## src/rtl/rec_controller_pkg.sv

```systemverilog
// Shared types and defaults for the I2S recording controller.
// Holds the FSM state encoding and the default SRAM word-address width.
package rec_ctrl_pkg;

  localparam int ADDR_W_DEF = 20;

  typedef enum logic [1:0] {
    ST_IDLE   = 2'd0,
    ST_RECORD = 2'd1,
    ST_PAUSE  = 2'd2,
    ST_DONE   = 2'd3
  } rec_state_e;

endpackage

```

## src/rtl/rec_controller_if.sv

```systemverilog
// Command, recorder and SRAM-write signals of the recording controller.
// The slave side is the controller; the master side drives commands and observes the SRAM port.
interface rec_controller_if
  import rec_ctrl_pkg::*;
#(
  parameter int ADDR_W = ADDR_W_DEF
);
  logic              i_start;
  logic              i_pause;
  logic              i_stop;
  logic              i_lrc;
  logic [15:0]       i_rec_data;
  logic              o_rec_start;
  logic [ADDR_W-1:0] o_sram_addr;
  logic [15:0]       o_sram_wdata;
  logic              o_sram_we_n;
  logic [ADDR_W:0]   o_rec_len;
  logic [1:0]        o_state;
  logic              o_full;

  modport slave (
    input  i_start, i_pause, i_stop, i_lrc, i_rec_data,
    output o_rec_start, o_sram_addr, o_sram_wdata, o_sram_we_n, o_rec_len, o_state, o_full
  );

  modport master (
    output i_start, i_pause, i_stop, i_lrc, i_rec_data,
    input  o_rec_start, o_sram_addr, o_sram_wdata, o_sram_we_n, o_rec_len, o_state, o_full
  );
endinterface

```

## src/rtl/rec_controller_lrc_edge_det.sv

```systemverilog
// Rising-edge detector for the I2S left/right clock.
// rise is combinational: high in the cycle lrc is 1 and its one-cycle-old copy is 0.
module lrc_edge_det (
  input  logic i_clk,
  input  logic i_rst,
  input  logic lrc,
  output logic rise
);
  logic lrc_q;
  logic lrc_d;

  always_comb begin
    lrc_d = lrc;
  end

  always_ff @(posedge i_clk) begin
    if (i_rst) begin
      lrc_q <= 1'b0;
    end else begin
      lrc_q <= lrc_d;
    end
  end

  assign rise = lrc & ~lrc_q;
endmodule

```

## src/rtl/rec_controller.sv

```systemverilog
// Recording controller: writes one I2S sample per lrc rising edge into SRAM, with pause/stop/full handling.
// Write strobe lands one cycle after the sample event; the first event after (re)entering RECORD is skipped.
module rec_controller
  import rec_ctrl_pkg::*;
#(
  parameter int                ADDR_W   = ADDR_W_DEF,
  parameter logic [ADDR_W-1:0] MAX_ADDR = {ADDR_W{1'b1}}
) (
  input  logic            i_clk,
  input  logic            i_rst,
  rec_controller_if.slave bus
);
  rec_state_e        state_q, state_d;
  logic [ADDR_W-1:0] addr_q, addr_d;
  logic [ADDR_W:0]   len_q, len_d;
  logic              full_q, full_d;
  logic              skip_q, skip_d;
  logic              we_n_q, we_n_d;
  logic [15:0]       wdata_q, wdata_d;
  logic              rec_start_q, rec_start_d;
  logic              lrc_rise;
  logic              hit_max;

  lrc_edge_det u_lrc_edge_det (
    .i_clk (i_clk),
    .i_rst (i_rst),
    .lrc   (bus.i_lrc),
    .rise  (lrc_rise)
  );

  always_comb begin
    state_d     = state_q;
    addr_d      = addr_q;
    len_d       = len_q;
    full_d      = full_q;
    skip_d      = skip_q;
    we_n_d      = 1'b1;
    wdata_d     = wdata_q;
    rec_start_d = 1'b0;
    hit_max     = 1'b0;

    // An issued strobe always retires here, whatever the state has moved to.
    if (!we_n_q) begin
      len_d = len_q + 1'b1;
      if (addr_q == MAX_ADDR) begin
        full_d  = 1'b1;
        hit_max = 1'b1;
      end else begin
        addr_d = addr_q + 1'b1;
      end
    end

    case (state_q)
      ST_IDLE, ST_DONE: begin
        if (bus.i_start) begin
          addr_d      = '0;
          len_d       = '0;
          full_d      = 1'b0;
          skip_d      = 1'b1;
          rec_start_d = 1'b1;
          state_d     = ST_RECORD;
        end
      end
      ST_RECORD: begin
        if (bus.i_stop) begin
          state_d = ST_DONE;
        end else if (bus.i_pause) begin
          state_d = ST_PAUSE;
        end else if (lrc_rise) begin
          // The first edge after entry may belong to a half-captured frame.
          if (skip_q) begin
            skip_d = 1'b0;
          end else begin
            we_n_d  = 1'b0;
            wdata_d = bus.i_rec_data;
          end
        end
      end
      ST_PAUSE: begin
        if (bus.i_stop) begin
          state_d = ST_DONE;
        end else if (bus.i_start) begin
          skip_d  = 1'b1;
          state_d = ST_RECORD;
        end
      end
    endcase

    if (hit_max) begin
      state_d = ST_DONE;
    end
  end

  always_ff @(posedge i_clk) begin
    if (i_rst) begin
      state_q     <= ST_IDLE;
      addr_q      <= '0;
      len_q       <= '0;
      full_q      <= 1'b0;
      skip_q      <= 1'b0;
      we_n_q      <= 1'b1;
      wdata_q     <= '0;
      rec_start_q <= 1'b0;
    end else begin
      state_q     <= state_d;
      addr_q      <= addr_d;
      len_q       <= len_d;
      full_q      <= full_d;
      skip_q      <= skip_d;
      we_n_q      <= we_n_d;
      wdata_q     <= wdata_d;
      rec_start_q <= rec_start_d;
    end
  end

  assign bus.o_rec_start  = rec_start_q;
  assign bus.o_sram_addr  = addr_q;
  assign bus.o_sram_wdata = wdata_q;
  assign bus.o_sram_we_n  = we_n_q;
  assign bus.o_rec_len    = len_q;
  assign bus.o_state      = state_q;
  assign bus.o_full       = full_q;
endmodule

```

## src/flat_wrapper.sv

```systemverilog
// flat-port wrapper written by rule: the top's interface ports become plain ports
module rec_controller_flat import rec_ctrl_pkg::*;
#(
  parameter int                ADDR_W   = ADDR_W_DEF,
  parameter logic [ADDR_W-1:0] MAX_ADDR = {ADDR_W{1'b1}}
)
  (i_clk, i_rst, bus_i_start, bus_i_pause, bus_i_stop, bus_i_lrc, bus_i_rec_data, bus_o_rec_start, bus_o_sram_addr, bus_o_sram_wdata, bus_o_sram_we_n, bus_o_rec_len, bus_o_state, bus_o_full);
  rec_controller_if #(.ADDR_W(ADDR_W)) bus_i ();
  input  logic i_clk;
  input  logic i_rst;
  input wire logic [$bits(bus_i.i_start)-1:0] bus_i_start;
  input wire logic [$bits(bus_i.i_pause)-1:0] bus_i_pause;
  input wire logic [$bits(bus_i.i_stop)-1:0] bus_i_stop;
  input wire logic [$bits(bus_i.i_lrc)-1:0] bus_i_lrc;
  input wire logic [$bits(bus_i.i_rec_data)-1:0] bus_i_rec_data;
  output wire logic [$bits(bus_i.o_rec_start)-1:0] bus_o_rec_start;
  output wire logic [$bits(bus_i.o_sram_addr)-1:0] bus_o_sram_addr;
  output wire logic [$bits(bus_i.o_sram_wdata)-1:0] bus_o_sram_wdata;
  output wire logic [$bits(bus_i.o_sram_we_n)-1:0] bus_o_sram_we_n;
  output wire logic [$bits(bus_i.o_rec_len)-1:0] bus_o_rec_len;
  output wire logic [$bits(bus_i.o_state)-1:0] bus_o_state;
  output wire logic [$bits(bus_i.o_full)-1:0] bus_o_full;
  assign bus_i.i_start = bus_i_start;
  assign bus_i.i_pause = bus_i_pause;
  assign bus_i.i_stop = bus_i_stop;
  assign bus_i.i_lrc = bus_i_lrc;
  assign bus_i.i_rec_data = bus_i_rec_data;
  assign bus_o_rec_start = bus_i.o_rec_start;
  assign bus_o_sram_addr = bus_i.o_sram_addr;
  assign bus_o_sram_wdata = bus_i.o_sram_wdata;
  assign bus_o_sram_we_n = bus_i.o_sram_we_n;
  assign bus_o_rec_len = bus_i.o_rec_len;
  assign bus_o_state = bus_i.o_state;
  assign bus_o_full = bus_i.o_full;
  rec_controller #(.ADDR_W(ADDR_W), .MAX_ADDR(MAX_ADDR)) u_core (.i_clk(i_clk), .i_rst(i_rst), .bus(bus_i));
endmodule
```

## config.mk

```make
export PLATFORM = ihp-sg13g2
export DESIGN_NAME = rec_controller_flat
export DESIGN_NICKNAME = d
export VERILOG_FILES = /design/src/rtl/rec_controller_pkg.sv /design/src/rtl/rec_controller_if.sv /design/src/rtl/rec_controller_lrc_edge_det.sv /design/src/rtl/rec_controller.sv /design/src/flat_wrapper.sv
export SDC_FILE = /design/constraint.sdc
export NUM_CORES = 1
export LEC_CHECK = 0
export ABC_AREA = 1
export BUFFER_PORTS_ARGS = -buffer_cell sg13g2_buf_2
export CORE_AREA = 24 24 123 126
export CTS_CLUSTER_SIZE = 8
export DETAILED_ROUTE_END_ITERATION = 8
export DIE_AREA = 0 0 147 150
export PLACE_DENSITY_LB_ADDON = 0.2
export SLEW_MARGIN = 20
export SYNTH_ARGS = -nofsm -noshare
export SYNTH_HDL_FRONTEND = slang
export SYNTH_HIERARCHICAL = 1
export SYNTH_SLANG_ARGS = --single-unit
```

## constraint.sdc

```tcl
create_clock -name i_clk -period 2.5 [get_ports i_clk]
set_input_delay 0.125 -clock i_clk [delete_from_list [all_inputs] [get_ports i_clk]]
set_output_delay 0.125 -clock i_clk [all_outputs]
set_load 0.02 [all_outputs]
```

## ihp-sg13g2_excerpts/config.mk

```make
# Excerpt of ihp-sg13g2/config.mk
# A value set with ?= is a default, which the design's own settings replace.
export DONT_USE_CELLS += \
sg13g2_lgcp_1 \
sg13g2_sighold \
sg13g2_slgcp_1 \
sg13g2_dfrbp_2
export MIN_ROUTING_LAYER    ?= Metal2
export MAX_ROUTING_LAYER    ?= Metal5
```

## ihp-sg13g2_excerpts/tech.lef

```lef
# Excerpt of ihp-sg13g2/lef/sg13g2_tech.lef
LAYER Metal2
  TYPE ROUTING ;
  DIRECTION VERTICAL ;
  PITCH 0.48 ;
  WIDTH 0.20 ;
END Metal2
LAYER Metal3
  TYPE ROUTING ;
  DIRECTION HORIZONTAL ;
  PITCH 0.42 ;
  WIDTH 0.20 ;
END Metal3
LAYER Metal4
  TYPE ROUTING ;
  DIRECTION VERTICAL ;
  PITCH 0.48 ;
  WIDTH 0.20 ;
END Metal4
LAYER Metal5
  TYPE ROUTING ;
  DIRECTION HORIZONTAL ;
  PITCH 0.42 ;
  WIDTH 0.20 ;
END Metal5
# Excerpt of ihp-sg13g2/lef/sg13g2_stdcell.lef
SITE CoreSite
  CLASS CORE ;
  SIZE 0.48 BY 3.78 ;
END CoreSite
```

## ihp-sg13g2_excerpts/setRC.tcl

```tcl
# Excerpt of ihp-sg13g2/setRC.tcl
# Resistance in kohm and capacitance in pF, per um of wire. Final timing uses extracted values instead.
set_layer_rc -layer Metal2 -resistance 2.53519E-03 -capacitance 1.69121E-04
set_layer_rc -layer Metal3 -resistance 1.54329E-03 -capacitance 1.82832E-04
set_layer_rc -layer Metal4 -resistance 6.31424E-04 -capacitance 1.66454E-04
set_layer_rc -layer Metal5 -resistance 6.84051E-04 -capacitance 8.57431E-05
set_wire_rc -signal -resistance 2.07259E-03 -capacitance 1.73072E-04
set_wire_rc -clock -resistance 2.48603E-03 -capacitance 1.44812E-04
```

## ihp-sg13g2_excerpts/cells.lib

```liberty
/* Parts of the Liberty data used for synthesis and timing (excerpt, values as in the source).
   Cells: for some kinds of gate, the type with the most instances after synthesis (run 1). Some
   cells of the worst setup path after layout (run 1) are included. Delay tables are given for some
   arcs of that path. Everything else is left out. */
/* ihp-sg13g2/lib/sg13g2_stdcell_typ_1p20V_25C.lib */
library (sg13g2_stdcell_typ_1p20V_25C) {
  delay_model : table_lookup;
  capacitive_load_unit (1,pf);
  leakage_power_unit : "1pW";
  time_unit : "1ns";
  voltage_unit : "1V";
  input_threshold_pct_fall : 50;
  input_threshold_pct_rise : 50;
  nom_temperature : 25;
  nom_voltage : 1.2;
  output_threshold_pct_fall : 50;
  output_threshold_pct_rise : 50;
  slew_lower_threshold_pct_fall : 20;
  slew_lower_threshold_pct_rise : 20;
  slew_upper_threshold_pct_fall : 80;
  slew_upper_threshold_pct_rise : 80;
  operating_conditions (sg13g2_stdcell_typ_1p20V_25C) {
    process : 1;
    temperature : 25;
    voltage : 1.2;
  }
  lu_table_template (TIMING_DELAY_7x7ds1) {
    variable_1 : input_net_transition;
    variable_2 : total_output_net_capacitance;
  }
  cell (sg13g2_a21oi_1) {
    area : 9.072;
    cell_leakage_power : 114.477;
    pin (Y) {
      direction : "output";
      function : "!((A1*A2)+B1)";
      max_capacitance : 0.3;
    }
    pin (A1) {
      direction : "input";
      capacitance : 0.00301392;
      rise_capacitance : 0.00298592;
      fall_capacitance : 0.00304192;
    }
    pin (A2) {
      direction : "input";
      capacitance : 0.00304949;
      rise_capacitance : 0.00309582;
      fall_capacitance : 0.00300316;
    }
    pin (B1) {
      direction : "input";
      capacitance : 0.00287829;
      rise_capacitance : 0.0029488;
      fall_capacitance : 0.00280779;
    }
  }
  cell (sg13g2_dfrbpq_1) {
    area : 48.9888;
    cell_leakage_power : 510.516;
    pin (Q) {
      direction : "output";
      function : "IQ";
      max_capacitance : 0.3;
      timing () {
        related_pin : "CLK";
        timing_sense : non_unate;
        timing_type : rising_edge;
        cell_rise (TIMING_DELAY_7x7ds1) {
          index_1 ("0.0186, 0.0966, 0.174, 0.3294, 0.6408, 1.263, 2.5074");
          index_2 ("0.001, 0.0234, 0.039, 0.0648, 0.108, 0.18, 0.3");
          values ( \
            "0.156312, 0.221556, 0.264872, 0.336742, 0.456284, 0.655461, 0.98727", \
            "0.193883, 0.259702, 0.303134, 0.374646, 0.494267, 0.693571, 1.02603", \
            "0.219552, 0.28525, 0.328671, 0.400172, 0.519756, 0.718981, 1.05283", \
            "0.258003, 0.323679, 0.367198, 0.438686, 0.558207, 0.75734, 1.0894", \
            "0.313349, 0.378983, 0.422406, 0.494019, 0.613563, 0.812697, 1.14462", \
            "0.389671, 0.455303, 0.498808, 0.570266, 0.689911, 0.889149, 1.22102", \
            "0.492522, 0.55849, 0.601935, 0.673454, 0.793027, 0.992345, 1.32417" \
          );
        }
      }
    }
    pin (CLK) {
      direction : "input";
      capacitance : 0.00276968;
      rise_capacitance : 0.00296935;
      fall_capacitance : 0.00253673;
    }
    pin (D) {
      direction : "input";
      capacitance : 0.00141962;
      rise_capacitance : 0.00140953;
      fall_capacitance : 0.00142972;
    }
    pin (RESET_B) {
      direction : "input";
      capacitance : 0.00508666;
      rise_capacitance : 0.00509659;
      fall_capacitance : 0.00507838;
    }
    ff (IQ,IQN) {
      clear : "RESET_B'";
      clocked_on : "CLK";
      next_state : "D";
    }
  }
  cell (sg13g2_inv_1) {
    area : 5.4432;
    cell_leakage_power : 63.0032;
    pin (Y) {
      direction : "output";
      function : "!(A)";
      max_capacitance : 0.3;
    }
    pin (A) {
      direction : "input";
      capacitance : 0.00286745;
      rise_capacitance : 0.0029192;
      fall_capacitance : 0.00281571;
    }
  }
  cell (sg13g2_nand2_1) {
    area : 7.2576;
    cell_leakage_power : 81.2456;
    pin (Y) {
      direction : "output";
      function : "!(A*B)";
      max_capacitance : 0.3;
    }
    pin (A) {
      direction : "input";
      capacitance : 0.00288593;
      rise_capacitance : 0.00292764;
      fall_capacitance : 0.00284422;
    }
    pin (B) {
      direction : "input";
      capacitance : 0.00297812;
      rise_capacitance : 0.00309603;
      fall_capacitance : 0.0028602;
    }
  }
  cell (sg13g2_nand3_1) {
    area : 9.072;
    pin (Y) {
      direction : "output";
      function : "!(A*B*C)";
      max_capacitance : 0.3;
      timing () {
        related_pin : "B";
        timing_sense : negative_unate;
        timing_type : combinational;
        cell_fall (TIMING_DELAY_7x7ds1) {
          index_1 ("0.0186, 0.0966, 0.174, 0.3294, 0.6408, 1.263, 2.5074");
          index_2 ("0.001, 0.0234, 0.039, 0.0648, 0.108, 0.18, 0.3");
          values ( \
            "0.0533148, 0.188643, 0.281644, 0.435409, 0.692412, 1.12095, 1.83511", \
            "0.0793009, 0.223065, 0.316535, 0.470481, 0.727995, 1.15692, 1.87092", \
            "0.0964369, 0.254611, 0.349713, 0.504202, 0.761771, 1.19054, 1.9057", \
            "0.119542, 0.308527, 0.411013, 0.569884, 0.82877, 1.25777, 1.97299", \
            "0.151558, 0.395689, 0.514605, 0.689952, 0.960926, 1.39386, 2.10871", \
            "0.19783, 0.52577, 0.675432, 0.886294, 1.19177, 1.65365, 2.38264", \
            "0.268195, 0.709684, 0.911292, 1.18024, 1.55747, 2.09096, 2.88425" \
          );
        }
      }
    }
    pin (A) {
      direction : "input";
      capacitance : 0.00287977;
      rise_capacitance : 0.00291574;
      fall_capacitance : 0.0028438;
    }
    pin (B) {
      direction : "input";
      capacitance : 0.00300949;
      rise_capacitance : 0.00311491;
      fall_capacitance : 0.00290407;
    }
    pin (C) {
      direction : "input";
      capacitance : 0.00297917;
      rise_capacitance : 0.00310025;
      fall_capacitance : 0.00285809;
    }
  }
  cell (sg13g2_nor2_2) {
    area : 10.8864;
    pin (Y) {
      direction : "output";
      function : "!(A+B)";
      max_capacitance : 0.3;
      timing () {
        related_pin : "B";
        timing_sense : negative_unate;
        timing_type : combinational;
        cell_rise (TIMING_DELAY_7x7ds1) {
          index_1 ("0.0186, 0.0966, 0.174, 0.3294, 0.6408, 1.263, 2.5074");
          index_2 ("0.001, 0.0234, 0.039, 0.0648, 0.108, 0.18, 0.3");
          values ( \
            "0.0310609, 0.0993172, 0.144975, 0.219761, 0.344584, 0.552478, 0.899323", \
            "0.0515849, 0.133242, 0.179925, 0.255235, 0.380412, 0.588677, 0.935714", \
            "0.062146, 0.161613, 0.212425, 0.289809, 0.415365, 0.623506, 0.970105", \
            "0.0767924, 0.204997, 0.266687, 0.354271, 0.486423, 0.696637, 1.04305", \
            "0.0960221, 0.26652, 0.346924, 0.456857, 0.612191, 0.839146, 1.19266", \
            "0.121341, 0.34647, 0.454533, 0.599503, 0.797765, 1.07213, 1.46405", \
            "0.153764, 0.45101, 0.594452, 0.790402, 1.05603, 1.41106, 1.90204" \
          );
        }
      }
    }
    pin (A) {
      direction : "input";
      capacitance : 0.00580332;
      rise_capacitance : 0.0057576;
      fall_capacitance : 0.00584904;
    }
    pin (B) {
      direction : "input";
      capacitance : 0.00560432;
      rise_capacitance : 0.00575112;
      fall_capacitance : 0.00545751;
    }
  }
}
```

==> Cells and area after synthesis (run 1), for the excerpt's cell types <==
{ "synth_cells_by_type": {"columns": ["cell", "count", "total_area_um2"], "rows": [
  ["dfrbpq_1", 64, 3135.3],
  ["inv_1", 56, 304.8],
  ["a21oi_1", 39, 353.8],
  ["nand2_1", 37, 268.5],
  ["nand3_1", 12, 108.9],
  ["nor2_2", 3, 32.7],
  ["other types (21)", 138, 1340.8],
  ["all cells", 349, 5544.8]
]} }

==> Cell delays on the worst setup path of the routed design (run 1) <==
With extracted wires. A load is pins plus wire; the timer also models wire resistance, so a delay can differ from the table's value at that load.
{ "layout_launch": {"path_kind": "register to register", "launch_clk_at_ns": 0.3375} }
{ "layout_path_arcs": {"columns": ["cell", "pins", "edges", "wire_delay_in_ns", "input_slew_ns", "fanout", "load_pF", "cell_delay_ns", "t_out_ns"], "rows": [
  ["dfrbpq_1", "CLK -> Q", "rise -> rise", 0.0000, 0.0315, 5, 0.0216, 0.2224, 0.5599],
  ["nand3_1", "B -> Y", "rise -> fall", 0.0002, 0.0947, 3, 0.0185, 0.1908, 0.7508],
  ["nor2_2", "B -> Y", "fall -> rise", 0.0002, 0.1737, 5, 0.0258, 0.1692, 0.9203],
  ["nand4_1", "A -> Y", "rise -> fall", 0.0003, 0.1411, 3, 0.0185, 0.2461, 1.1667],
  ["nor3_2", "C -> Y", "fall -> rise", 0.0004, 0.2388, 4, 0.0187, 0.1870, 1.3541],
  ["nand2_2", "A -> Y", "rise -> fall", 0.0001, 0.1723, 8, 0.0422, 0.1903, 1.5446],
  ["buf_1", "A -> X", "fall -> fall", 0.0002, 0.1649, 8, 0.0502, 0.2204, 1.7651],
  ["a21oi_1", "A2 -> Y", "fall -> rise", 0.0006, 0.1603, 1, 0.0020, 0.1036, 1.8694]
]} }
{ "layout_capture": {"arrival_time_ns": 1.8694, "t_required_ns": 2.7117, "setup_slack_ns": 0.8423} }

==> results of run 1 <==
-- placed cells by master (no fill, tap or decap), types with 16 or more instances in the layout --
| cell type | n |
|---|---|
| a21oi_1 | 39 |
| buf_2 | 83 |
| buf_8 | 16 |
| dfrbpq_1 | 64 |
| dlygate4sd3_1 | 20 |
| inv_1 | 56 |
| nand2_1 | 37 |
| nor2_1 | 32 |
| nor3_1 | 26 |
| o21ai_1 | 22 |
| tiehi | 64 |
-- worst min path at each step --
stage | from | end
after floorplan | i_rst | u_core/bus.o_state[0]
after global placement | u_core/bus.o_sram_wdata[6] | u_core/bus.o_sram_wdata[6]
after detailed placement | u_core/bus.o_sram_wdata[0] | u_core/bus.o_sram_wdata[0]
after CTS | bus_i_stop | u_core/bus.o_sram_we_n
after global routing | bus_i_stop | u_core/bus.o_sram_we_n
final | bus_i_stop | u_core/bus.o_sram_we_n
-- timing repair --
item / in CTS / in global routing
hold buffers: 20 / 0
hold endpoints to repair: 20 / 0
setup endpoints to repair: 0 / 0
-- Yosys cell counts, types with 2 or more instances --
| cell | instances | area (sq um) |
|---|---|---|
| and2_1 | 6 | 54.4 |
| tiehi | 2 | 14.5 |
| dfrbpq_1 | 64 | 3140 |
| o21ai_1 | 22 | 200 |
| nand3b_1 | 2 | 25.4 |
| nor2_1 | 32 | 232 |
| nand3_1 | 12 | 109 |
| a21oi_1 | 39 | 354 |
| nor3_1 | 26 | 236 |
| xnor2_1 | 5 | 72.6 |
| inv_1 | 56 | 305 |
| nand2b_1 | 5 | 45.4 |
| nor4_1 | 2 | 21.8 |
| xor2_1 | 5 | 72.6 |
| nand4_1 | 3 | 32.7 |
| nor2b_1 | 3 | 27.2 |
| nor2_2 | 3 | 32.7 |
| a21oi_2 | 10 | 145 |
| nand2_2 | 2 | 21.8 |
| nand2_1 | 37 | 269 |
| buf_1 | 7 | 50.8 |
-- final cells by class --
| class | count | area share |
|---|---|---|
| flip-flops and latches | 64 | 0.419 |
| multi-input cells | 216 | 0.264 |
| repair buffers | 116 | 0.157 |
| tie cells | 64 | 0.0621 |
| clock buffers | 17 | 0.0524 |
| inverters | 58 | 0.0446 |
-- worst max-delay path: cells and delay by family, from the launching register on --
kind	cells	cell delay (ps)
AOI/OAI and AO/OA	1	100
and+or+nand+nor	5	990
DFF	1	220
buffers and inverters	1	220
-- cells by family after synthesis --
logic type / after synthesis / share of synthesized area
xor gates and xnor gates: 10 / 0.0262
AOI/OAI and AO/OA: 72 / 0.128
and+or+nand+nor: 134 / 0.203
buffers and inverters: 67 / 0.0753
other: 2 / 0.00262
DFF: 64 / 0.565
-- flip-flops by register name, summed over array words and instances, names as in the netlist --
register                     flops
u_core/bus.o_state               2
u_core/bus.o_sram_addr          20
u_core/bus.o_sram_wdata         16
u_core/bus.o_rec_start           1
u_core/skip_q                    1
u_core/bus.o_full                1
u_core/bus.o_sram_we_n           1
u_core/bus.o_rec_len            21
u_core/u_lrc_edge_det/lrc_q      1
-- power breakdown --
part           switching, uW  total (uW)  internal [uW]
clock network            275         757            482
registers               5.50        1400           1400
logic                   60.8         105           43.9
-- stage by stage --
stage,hold WS [ps],utilization
6_report,39.4,0.769
5_1_grt,12.5,0.769
4_1_cts,33.4,0.769
3_5_place_dp,279,0.695
3_3_place_gp,275,0.695
2_1_floorplan,178,-
-- routing by layer --
layer / part of all wire / vias to the layer above
Metal5: 0 / -
Metal4: 0.037 / 0
Metal3: 0.43 / 90
Metal2: 0.53 / 1217
Metal1: - / 1486
==> key figures, run 1 <==
Outcome
  • Status: finished with violations
  • Failing checks: max-fanout violations

Drt
  • Metal3 WL: 4990 um
  • DR WL Metal4: 425 um
  • Via count: 2793
  • WL Metal2: 6200 um
  • Vias per cell: 5.22
  • Detailed Routing Iterations Pass 1: 4
  • Initial detailed-routing violation count: 220
  • Final wirelength: 11600 um
  • DRC viols: 0
  • Drt wl/cell: 21.7 um
  • Final ANT Viol Nets: 0

Placed design
  • Port Buf Inserts: 83
  • Post-DP Area: 0.00676 sq mm
  • Post-DP HPWL: 8690 um
  • GPL Wtd Cong: 0.546
  • Pre-CTS WS: 857 ps
  • Placed cells: 498

Critical path
  • Critical path type: reg2reg
  • CP Launch Type: flop
  • Crit. Startpoint: u_core/bus.o_sram_addr[0]
  • CP Capture Type: flop
  • Startpoint of the worst register-to-register path: u_core/bus.o_sram_addr[0]
  • CP max FO: 8
  • Slowest CP cell: nand4_1
  • Crit path arrival time: 1870 ps
  • RR Endpoint: u_core/bus.o_sram_addr[8]
  • Worst path max stage delay: 250 ps
  • Worst reg-to-reg setup slack: 840 ps
  • CP cell instances: nand3_1 -> nor2_2 -> nand4_1 -> nor3_2 -> nand2_2 -> buf_1 -> a21oi_1
  • Worst setup endpoint: u_core/bus.o_sram_addr[8]
  • CP required: 2710 ps
  • R2R depth: 7

Layout
  • Share of layout cells above drive strength 1: 0.221
  • Nets: 559
  • Antenna cells: 0
  • Non-Filler Instances: 535
  • Layout area overhead: 34.8%
  • FILL cells: 427
  • Register area: 0.00314 sq mm
  • Fin area: 0.00748 sq mm
  • Area of the multi-input gates: 0.00198 sq mm

Synth
  • Seq/Total Area, Yosys: 0.565
  • Synthesized area: 0.00554 sq mm
  • Ys Warns: 5
  • Netlist cell types: 27
  • Post-Syn Instances: 349
  • Mapped Avg Cell Area: 15.9 sq um
  • Seq cells post-synth: 64
  • Most used flip-flop cell after synthesis: dfrbpq_1

Clock tree
  • # H-tree levels: 4
  • Clock Latency Late Sink: 340 ps
  • Maximum clock path buffer count: 2
  • Post-CTS Setup Bufs: 0
  • Clock buffer count from CTS: 17
  • Clock-pin slew on the worst setup and hold paths: 30 ps
  • Root Buffer: buf_4
  • Clock Sink Count: 64
  • Post-CTS Resized: 0
  • TritonCTS clock tree: done

Global route
  • GR Layer Usage Metal4: 0.00149
  • GR Util Metal2: 0.203
  • GRT Residual Overflow: 0
  • GR Util Metal3: 0.119
  • Initial antenna violation count: 0
  • Vias in the first global route: 2873
  • Largest net degree at the start of global routing: 17
  • First-pass GRT wire length: 18900 um
  • Global Route Usage Sum: 0.0781
  • Grt peak-use layer: Metal2

Power and ir drop
  • Maximum VDD drop: 7.80 mV
  • Pwr Total: 2270 uW
  • Leakage power figure: 0.186 uW
  • Pwr/cell area: 303 mW/mm^2

STA
  • TNS Setup: 0 ps
  • Setup violators final: 0
  • Final setup margin: 842 ps
  • Clk_skew: 10.1 ps
  • Hold Vio Cnt, Final: 0
  • RSZ-0062 raised after global routing: false
  • Slew @ Worst Pin: 366 ps
  • Tcrit/Tclk final: 0.663
  • Final Critical Period: 1660 ps
  • Max-fanout violation count: 1
  • Slew Viols, Final: 0
  • Relative slew slack: 0.854
  • FMAX: 0.603 GHz

Floorplanning
  • Row count: 26
  • Die Y: 150 um
  • Horiz. Die Dim: 147 um
  • Die area: 0.0221 sq mm
  • Initial Util: 0.571
  • Num ports: 84
  • Tap cells: 0
  • Core Footprint: 0.00972 sq mm

Run
  • Max Cap Viol: 0

Hold path
  • Hold Crit Depth: 3
  • Min-Delay Path Class: in2reg
Note: power is estimated with default switching activity, not from simulation.
==> run 2, diff against run 1 <==
ABC_AREA = 0   (was 1)
CORE_AREA = 24 24 129 132   (was 24 24 123 126)
DIE_AREA = 0 0 153 156   (was 0 0 147 150)
clock period = 1.7 ns   (was 2.5 ns; I/O delays follow)
==> key figures, run 2 <==
Drt
  • Initial detailed-routing violation count: 109 (-50%)
  • Final ANT Viol Nets: 0 (unchanged)
  • Detailed Routing Iterations Pass 1: 4 (unchanged)
  • DRC viols: 0 (unchanged)
  • Via count: 2948 (+5.5%)
  • Final wirelength: 12100 um (+3.8%)
  • Vias per cell: 5.55 (+6.3%)
  • Drt wl/cell: 22.7 um (+4.6%)

Layout
  • FILL cells: 522 (+22%)
  • Layout area overhead: 33.1%
  • Non-Filler Instances: 531 (-0.75%)
  • Nets: 555 (-0.72%)
  • Most frequent cells in the layout: 85 x buf_2, 64 x dfrbpq_1, 64 x tiehi, 47 x a21oi_1, 42 x nand2_1
  • Most common cell after layout, fill and taps aside: buf_2
  • Share of layout cells above drive strength 1: 0.207 (-0.0134)
  • Max FFs per register: 21 (unchanged)
  • Register area: 0.00314 sq mm (unchanged)
  • Antenna cells: 0 (unchanged)
  • Area of the multi-input gates: 0.00237 sq mm (+20%)

Critical path
  • CP Launch Type: flop
  • Crit path arrival time: 1770 ps (-100 ps)
  • CP Capture Type: flop
  • Critical path type: reg2reg
  • CP max FO: 7 (-1)
  • CP required: 1910 ps (-800 ps)

Power and ir drop
  • Maximum VDD drop: 5.18 mV (-34%)
  • Sw Share: 0.146 (-0.00483)
  • Sequential share of power: 0.623 (+0.003)
  • Comb pwr share: 0.042 (-0.004)
  • Pwr Total: 3300 uW (+46%)
  • Leakage power figure: 0.224 uW (+21%)
  • Pint: 2820 uW (+47%)
  • Switch Pwr: 481 uW (+41%)
  • Clk network pwr share: 0.334 (about the same)
  • Pwr/cell area: 427 mW/mm^2 (+41%)

STA
  • Setup violators final: 0 (unchanged)
  • Hold Vio Cnt, Final: 0 (unchanged)
  • Tcrit/Tclk final: 0.920 (+0.257)
  • Slew @ Worst Pin: 372 ps (+5.93 ps)
  • Relative slew slack: 0.852 (-0.00236)
  • Final setup margin: 136 ps (-707 ps)
  • Clk_skew: 3.90 ps (-6.23 ps)
  • Slew Viols, Final: 0 (unchanged)
  • TNS Setup: 0 ps (unchanged)
  • FMAX: 0.639 GHz (+6.0%)
  • Max-fanout violation count: 1 (unchanged)
  • Final Critical Period: 1560 ps (-93.4 ps)
  • RSZ-0062 raised after global routing: false

Synth
  • Yosys top cell by area: dfrbpq_1
  • Seq cells post-synth: 64 (unchanged)
  • Most used flip-flop cell after synthesis: dfrbpq_1
  • Synth top area share: 0.540 (-0.0253)
  • Most numerous cell in the Yosys netlist: dfrbpq_1
  • Netlist cell types: 33 (+22%)
  • Seq/Total Area, Yosys: 0.540 (-0.0253)
  • Ys Warns: 5 (unchanged)
  • Post-Syn Instances: 345 (-1.1%)
  • Top post-synthesis cells by count: 64 x dfrbpq_1, 47 x a21oi_1, 42 x nand2_1
  • Synthesized area: 0.00580 sq mm (+4.7%)
  • Mapped Avg Cell Area: 16.8 sq um (+5.9%)
  • Area contributors post-synth: dfrbpq_1 54%, a21oi_1 7.3%, nand2_1 5.3%

Global route
  • Vias in the first global route: 2950 (+2.7%)
  • First-pass GRT wire length: 18900 um (-0.12%)
  • Global Route Usage Sum: 0.0705 (-0.00764)
  • GRT Residual Overflow: 0 (unchanged)
  • Largest net degree at the start of global routing: 17 (unchanged)
  • Initial antenna violation count: 0 (unchanged)

Clock tree
  • Clock Sink Count: 64 (unchanged)
  • Maximum clock path buffer count: 2 (unchanged)
  • Clock Latency Late Sink: 330 ps (about the same)
  • Post-CTS Setup Bufs: 0 (unchanged)
  • TritonCTS clock tree: done
  • Clock buffer count from CTS: 17 (unchanged)
  • # H-tree levels: 4 (unchanged)
  • Root Buffer: buf_4
  • Clock-pin slew on the worst setup and hold paths: 30 ps (about the same)

Placed design
  • Pre-CTS WS: 378 ps (-479 ps)
  • Port Buf Inserts: 83 (unchanged)
  • Placed cells: 493 (-1.0%)
  • GPL Wtd Cong: 0.515 (-5.7%)
  • Post-DP HPWL: 9110 um (+4.8%)

Outcome
  • Failing checks: max-fanout violations
  • Status: finished with violations

Floorplanning
  • Die area: 0.0239 sq mm (+8.2%)
  • Row count: 27 (+3.8%)
  • Horiz. Die Dim: 153 um (+4.1%)
  • Core Footprint: 0.0107 sq mm (+9.9%)
  • Tap cells: 0 (unchanged)
  • Num ports: 84 (unchanged)
  • Initial Util: 0.543 (-0.0271)
  • Die Y: 156 um (+4.0%)

Hold path
  • Min-Delay Path Class: in2reg

Run
  • Max Cap Viol: 0 (unchanged)
run 2: cell types whose count changed after synthesis, sizes merged, moves of 6 or more:
| cell | delta |
|---|---|
| nor4 | +6 |
| nand4 | +16 |
| nand3b | +6 |
| inv | -39 |
| nor3 | -16 |
| buf | +10 |
| nor2 | -16 |
run 2: power groups by stage:
stage	clock, uW	combinational (uW)	sequential, uW
3_5_place_dp	0	107	2080
3_3_place_gp	0	105	2080
5_1_grt	1210	153	2060
4_1_cts	1130	135	2060
6_report	1100	139	2060
2_1_floorplan	0	59.0	2080
run 2: final timing paths:
| path | endpoint | startpoint | slack [ps] | cells after the start |
|---|---|---|---|---|
| worst max-delay path | u_core/bus.o_sram_wdata[5] | u_core/bus.o_state[0] | 140 | 5 |
| worst min-delay path | u_core/bus.o_state[0] | bus_i_stop | 70 | 3 |
| worst max register to register | u_core/bus.o_sram_wdata[5] | u_core/bus.o_state[0] | 140 | 5 |
| worst min register to register | u_core/bus.o_full | u_core/bus.o_full | 290 | 2 |
run 2: per-layer routing:
metal | vias up | routed length [um] | global-route usage
Metal1 | 1562 | - | -
Metal2 | 1310 | 6970 | 0.193
Metal3 | 76 | 4750 | 0.100
Metal4 | 0 | 332 | 0.000193
Metal5 | - | 0 | 0
run 2: worst max-delay path, cell delays in order (launching register included):
cell           delay, ps
dfrbpq_1             240
nor2b_1              230
nand4_1              380
nand2_1              120
a21oi_1               90
dlygate4sd3_1        390
run 2: stage by stage:
stage | utilization | cell area (sq um) | hold WS (ps)
finish | 0.724 | 7730 | 68.3
global route | 0.724 | 7730 | 55.5
CTS | 0.724 | 7730 | 49.2
detailed placement | 0.655 | 6990 | 260
global placement | 0.655 | 6990 | 255
floorplan | - | 6250 | 135
run 2: final cells by class:
cell class,count,area share
inverter,19,0.0134
sequential,64,0.406
clock buffer,17,0.0507
tie,64,0.0601
multi-input combinational,241,0.307
timing repair buffer,126,0.163
run 2: what timing repair did:
item	CTS	global route
gates resized for setup	0	0
endpoints found under the hold margin	18	0
hold buffers	21	0
run 2: cells by family after synthesis:
| family | share of synthesized area |
|---|---|
| flip-flops | 0.540 |
| XOR/XNOR | 0.0325 |
| multiplexers | 0.00313 |
| other | 0.00250 |
| AO/OA/AOI/OAI | 0.123 |
| AND/OR/NAND/NOR | 0.250 |
| buffers and inverters | 0.0485 |
==> run 3, diff against run 2 <==
CORE_AREA = 24 24 133 136   (was 24 24 129 132)
DIE_AREA = 0 0 157 160   (was 0 0 153 156)
PLACE_DENSITY = 0.79   (was default)
PLACE_DENSITY_LB_ADDON = default   (was 0.2)
==> key figures, run 3 (synthesized netlist as in run 2, its figures left out) <==
Critical path
  • Worst path max stage delay: 340 ps (-50 ps)
  • CP cell instances: nand4_1 -> nor4_2 -> buf_1 -> nand2_2 -> a221oi_1
  • Slowest CP cell: nor4_2
  • CP Capture Type: flop
  • CP required: 1890 ps (-20 ps)
  • CP max FO: 8 (+1)
  • Worst reg-to-reg setup slack: 320 ps (+180 ps)
  • Critical path type: reg2reg
  • CP Launch Type: flop
  • Crit path arrival time: 1570 ps (-200 ps)

STA
  • Final Critical Period: 1380 ps (-184 ps)
  • Slew @ Worst Pin: 422 ps (+50.1 ps)
  • TNS Setup: 0 ps (unchanged)
  • Tcrit/Tclk final: 0.812 (-0.108)
  • Max-fanout violation count: 1 (unchanged)
  • FMAX: 0.724 GHz (+13%)
  • Hold Vio Cnt, Final: 0 (unchanged)
  • Setup violators final: 0 (unchanged)
  • Slew Viols, Final: 0 (unchanged)
  • RSZ-0062 raised after global routing: false
  • Relative slew slack: 0.832 (-0.0200)
  • Clk_skew: 6.25 ps (+2.34 ps)

Floorplanning
  • Initial Util: 0.503 (-0.0402)
  • Core Footprint: 0.0115 sq mm (+8.0%)
  • Die area: 0.0251 sq mm (+5.2%)
  • Die Y: 160 um (+2.6%)
  • Horiz. Die Dim: 157 um (+2.6%)
  • Tap cells: 0 (unchanged)
  • Num ports: 84 (unchanged)
  • Row count: 28 (+3.7%)

Clock tree
  • Maximum clock path buffer count: 2 (unchanged)
  • Post-CTS Resized: 0 (unchanged)
  • TritonCTS clock tree: done
  • Clock-pin slew on the worst setup and hold paths: 30 ps (about the same)
  • Root Buffer: buf_4
  • Clock buffer count from CTS: 17 (unchanged)
  • # H-tree levels: 4 (unchanged)
  • Clock Latency Late Sink: 330 ps (about the same)
  • Clock Sink Count: 64 (unchanged)

Hold path
  • Min-Delay Path Class: in2reg

Layout
  • Final core occ: 0.668 (-0.0556)
  • Most common cell after layout, fill and taps aside: buf_2
  • Most frequent cells in the layout: 86 x buf_2, 64 x dfrbpq_1, 64 x tiehi, 47 x a21oi_1, 42 x nand2_1
  • Layout area overhead: 32.7%
  • Max FFs per register: 21 (unchanged)
  • FILL cells: 595 (+14%)
  • Antenna cells: 0 (unchanged)
  • Share of layout cells above drive strength 1: 0.209 (+0.00228)
  • Nets: 554 (-0.18%)
  • Non-Filler Instances: 530 (-0.19%)

Global route
  • GRT Residual Overflow: 0 (unchanged)
  • Global Route Usage Sum: 0.0677 (-0.00278)
  • First-pass GRT wire length: 19000 um (+0.38%)
  • Vias in the first global route: 2929 (-0.71%)
  • Largest net degree at the start of global routing: 17 (unchanged)
  • Initial antenna violation count: 0 (unchanged)

Placed design
  • Post-DP HPWL: 9160 um (+0.64%)
  • Port Buf Inserts: 83 (unchanged)
  • GPL Wtd Cong: 0.498 (-3.3%)
  • Placed cells: 494 (+0.20%)

Power and ir drop
  • Leakage power figure: 0.280 uW (+25%)
  • Maximum VDD drop: 5.99 mV (+15%)
  • Pwr/cell area: 429 mW/mm^2 (+0.52%)

Outcome
  • Failing checks: max-fanout violations
  • Status: finished with violations

Drt
  • Drt wl/cell: 22.9 um (+0.96%)
  • Final wirelength: 12200 um (+0.77%)
  • Detailed Routing Iterations Pass 1: 4 (unchanged)
  • Initial detailed-routing violation count: 179 (+64%)
  • Via count: 2941 (-0.24%)
  • Final ANT Viol Nets: 0 (unchanged)
  • Vias per cell: 5.55 (about the same)
  • DRC viols: 0 (unchanged)

Run
  • Max Cap Viol: 0 (unchanged)
[run 3: cell count changes in the layout (fill, tap and decap cells not counted)]
cell | previous run | this run
dlygate4sd3_1 | 21 | 19
buf_2 | 85 | 86
[run 3: worst paths after layout]
check / cells after the start / endpoint / start
max: 5 / u_core/bus.o_sram_addr[15] / u_core/bus.o_sram_addr[8]
min: 3 / u_core/bus.o_state[0] / bus_i_stop
max reg2reg: 5 / u_core/bus.o_sram_addr[15] / u_core/bus.o_sram_addr[8]
min reg2reg: 2 / u_core/bus.o_sram_wdata[11] / u_core/bus.o_sram_wdata[11]
[run 3: where the power goes]
group	switching, uW	internal, uW	total (uW)
sequential	6.90	2050	2060
clock	403	707	1110
combinational	77.4	62.6	140
[run 3: critical path: cells and delay by family, from the launching register on]
kind / cells / cell delay (ps)
AO/OA/AOI/OAI: 1 / 150
buffers and inverters: 1 / 220
AND/OR/NAND/NOR: 3 / 650
flip-flops: 1 / 220
[run 3: per-layer routing]
layer	track usage	wire [um]	up-vias
Metal5	0	0	-
Metal3	0.0980	4840	68
Metal4	0.00248	324	0
Metal1	-	-	1558
Metal2	0.179	6990	1315
[run 3: final cells by class]
| cell class | count | area [sq um] | share of cell area |
|---|---|---|---|
| tie | 64 | 464 | 0.0603 |
| multi-input combinational | 241 | 2370 | 0.308 |
| clock buffer | 17 | 392 | 0.0509 |
| timing repair buffer | 125 | 1240 | 0.160 |
| inverter | 19 | 103 | 0.0134 |
| sequential | 64 | 3140 | 0.407 |
[run 3: stage by stage]
stage / hold slack (ps) / total power (uW) / worst slack (ps) / cell area, sq um
final: 47.6 / 3310 / 319 / 7700
after global placement: 257 / 2180 / 388 / 7000
after detailed placement: 260 / 2180 / 342 / 7000
after CTS: 37.5 / 3330 / 328 / 7700
after floorplan: 135 / 2140 / 541 / 6250
after global routing: 36.9 / 3410 / 214 / 7700
[run 3: repair_timing]
action / CTS / global route
endpoints found under the setup margin: 0 / 0
setup buffers: 0 / 0
hold buffers: 19 / 0
hold endpoints to repair: 20 / 0
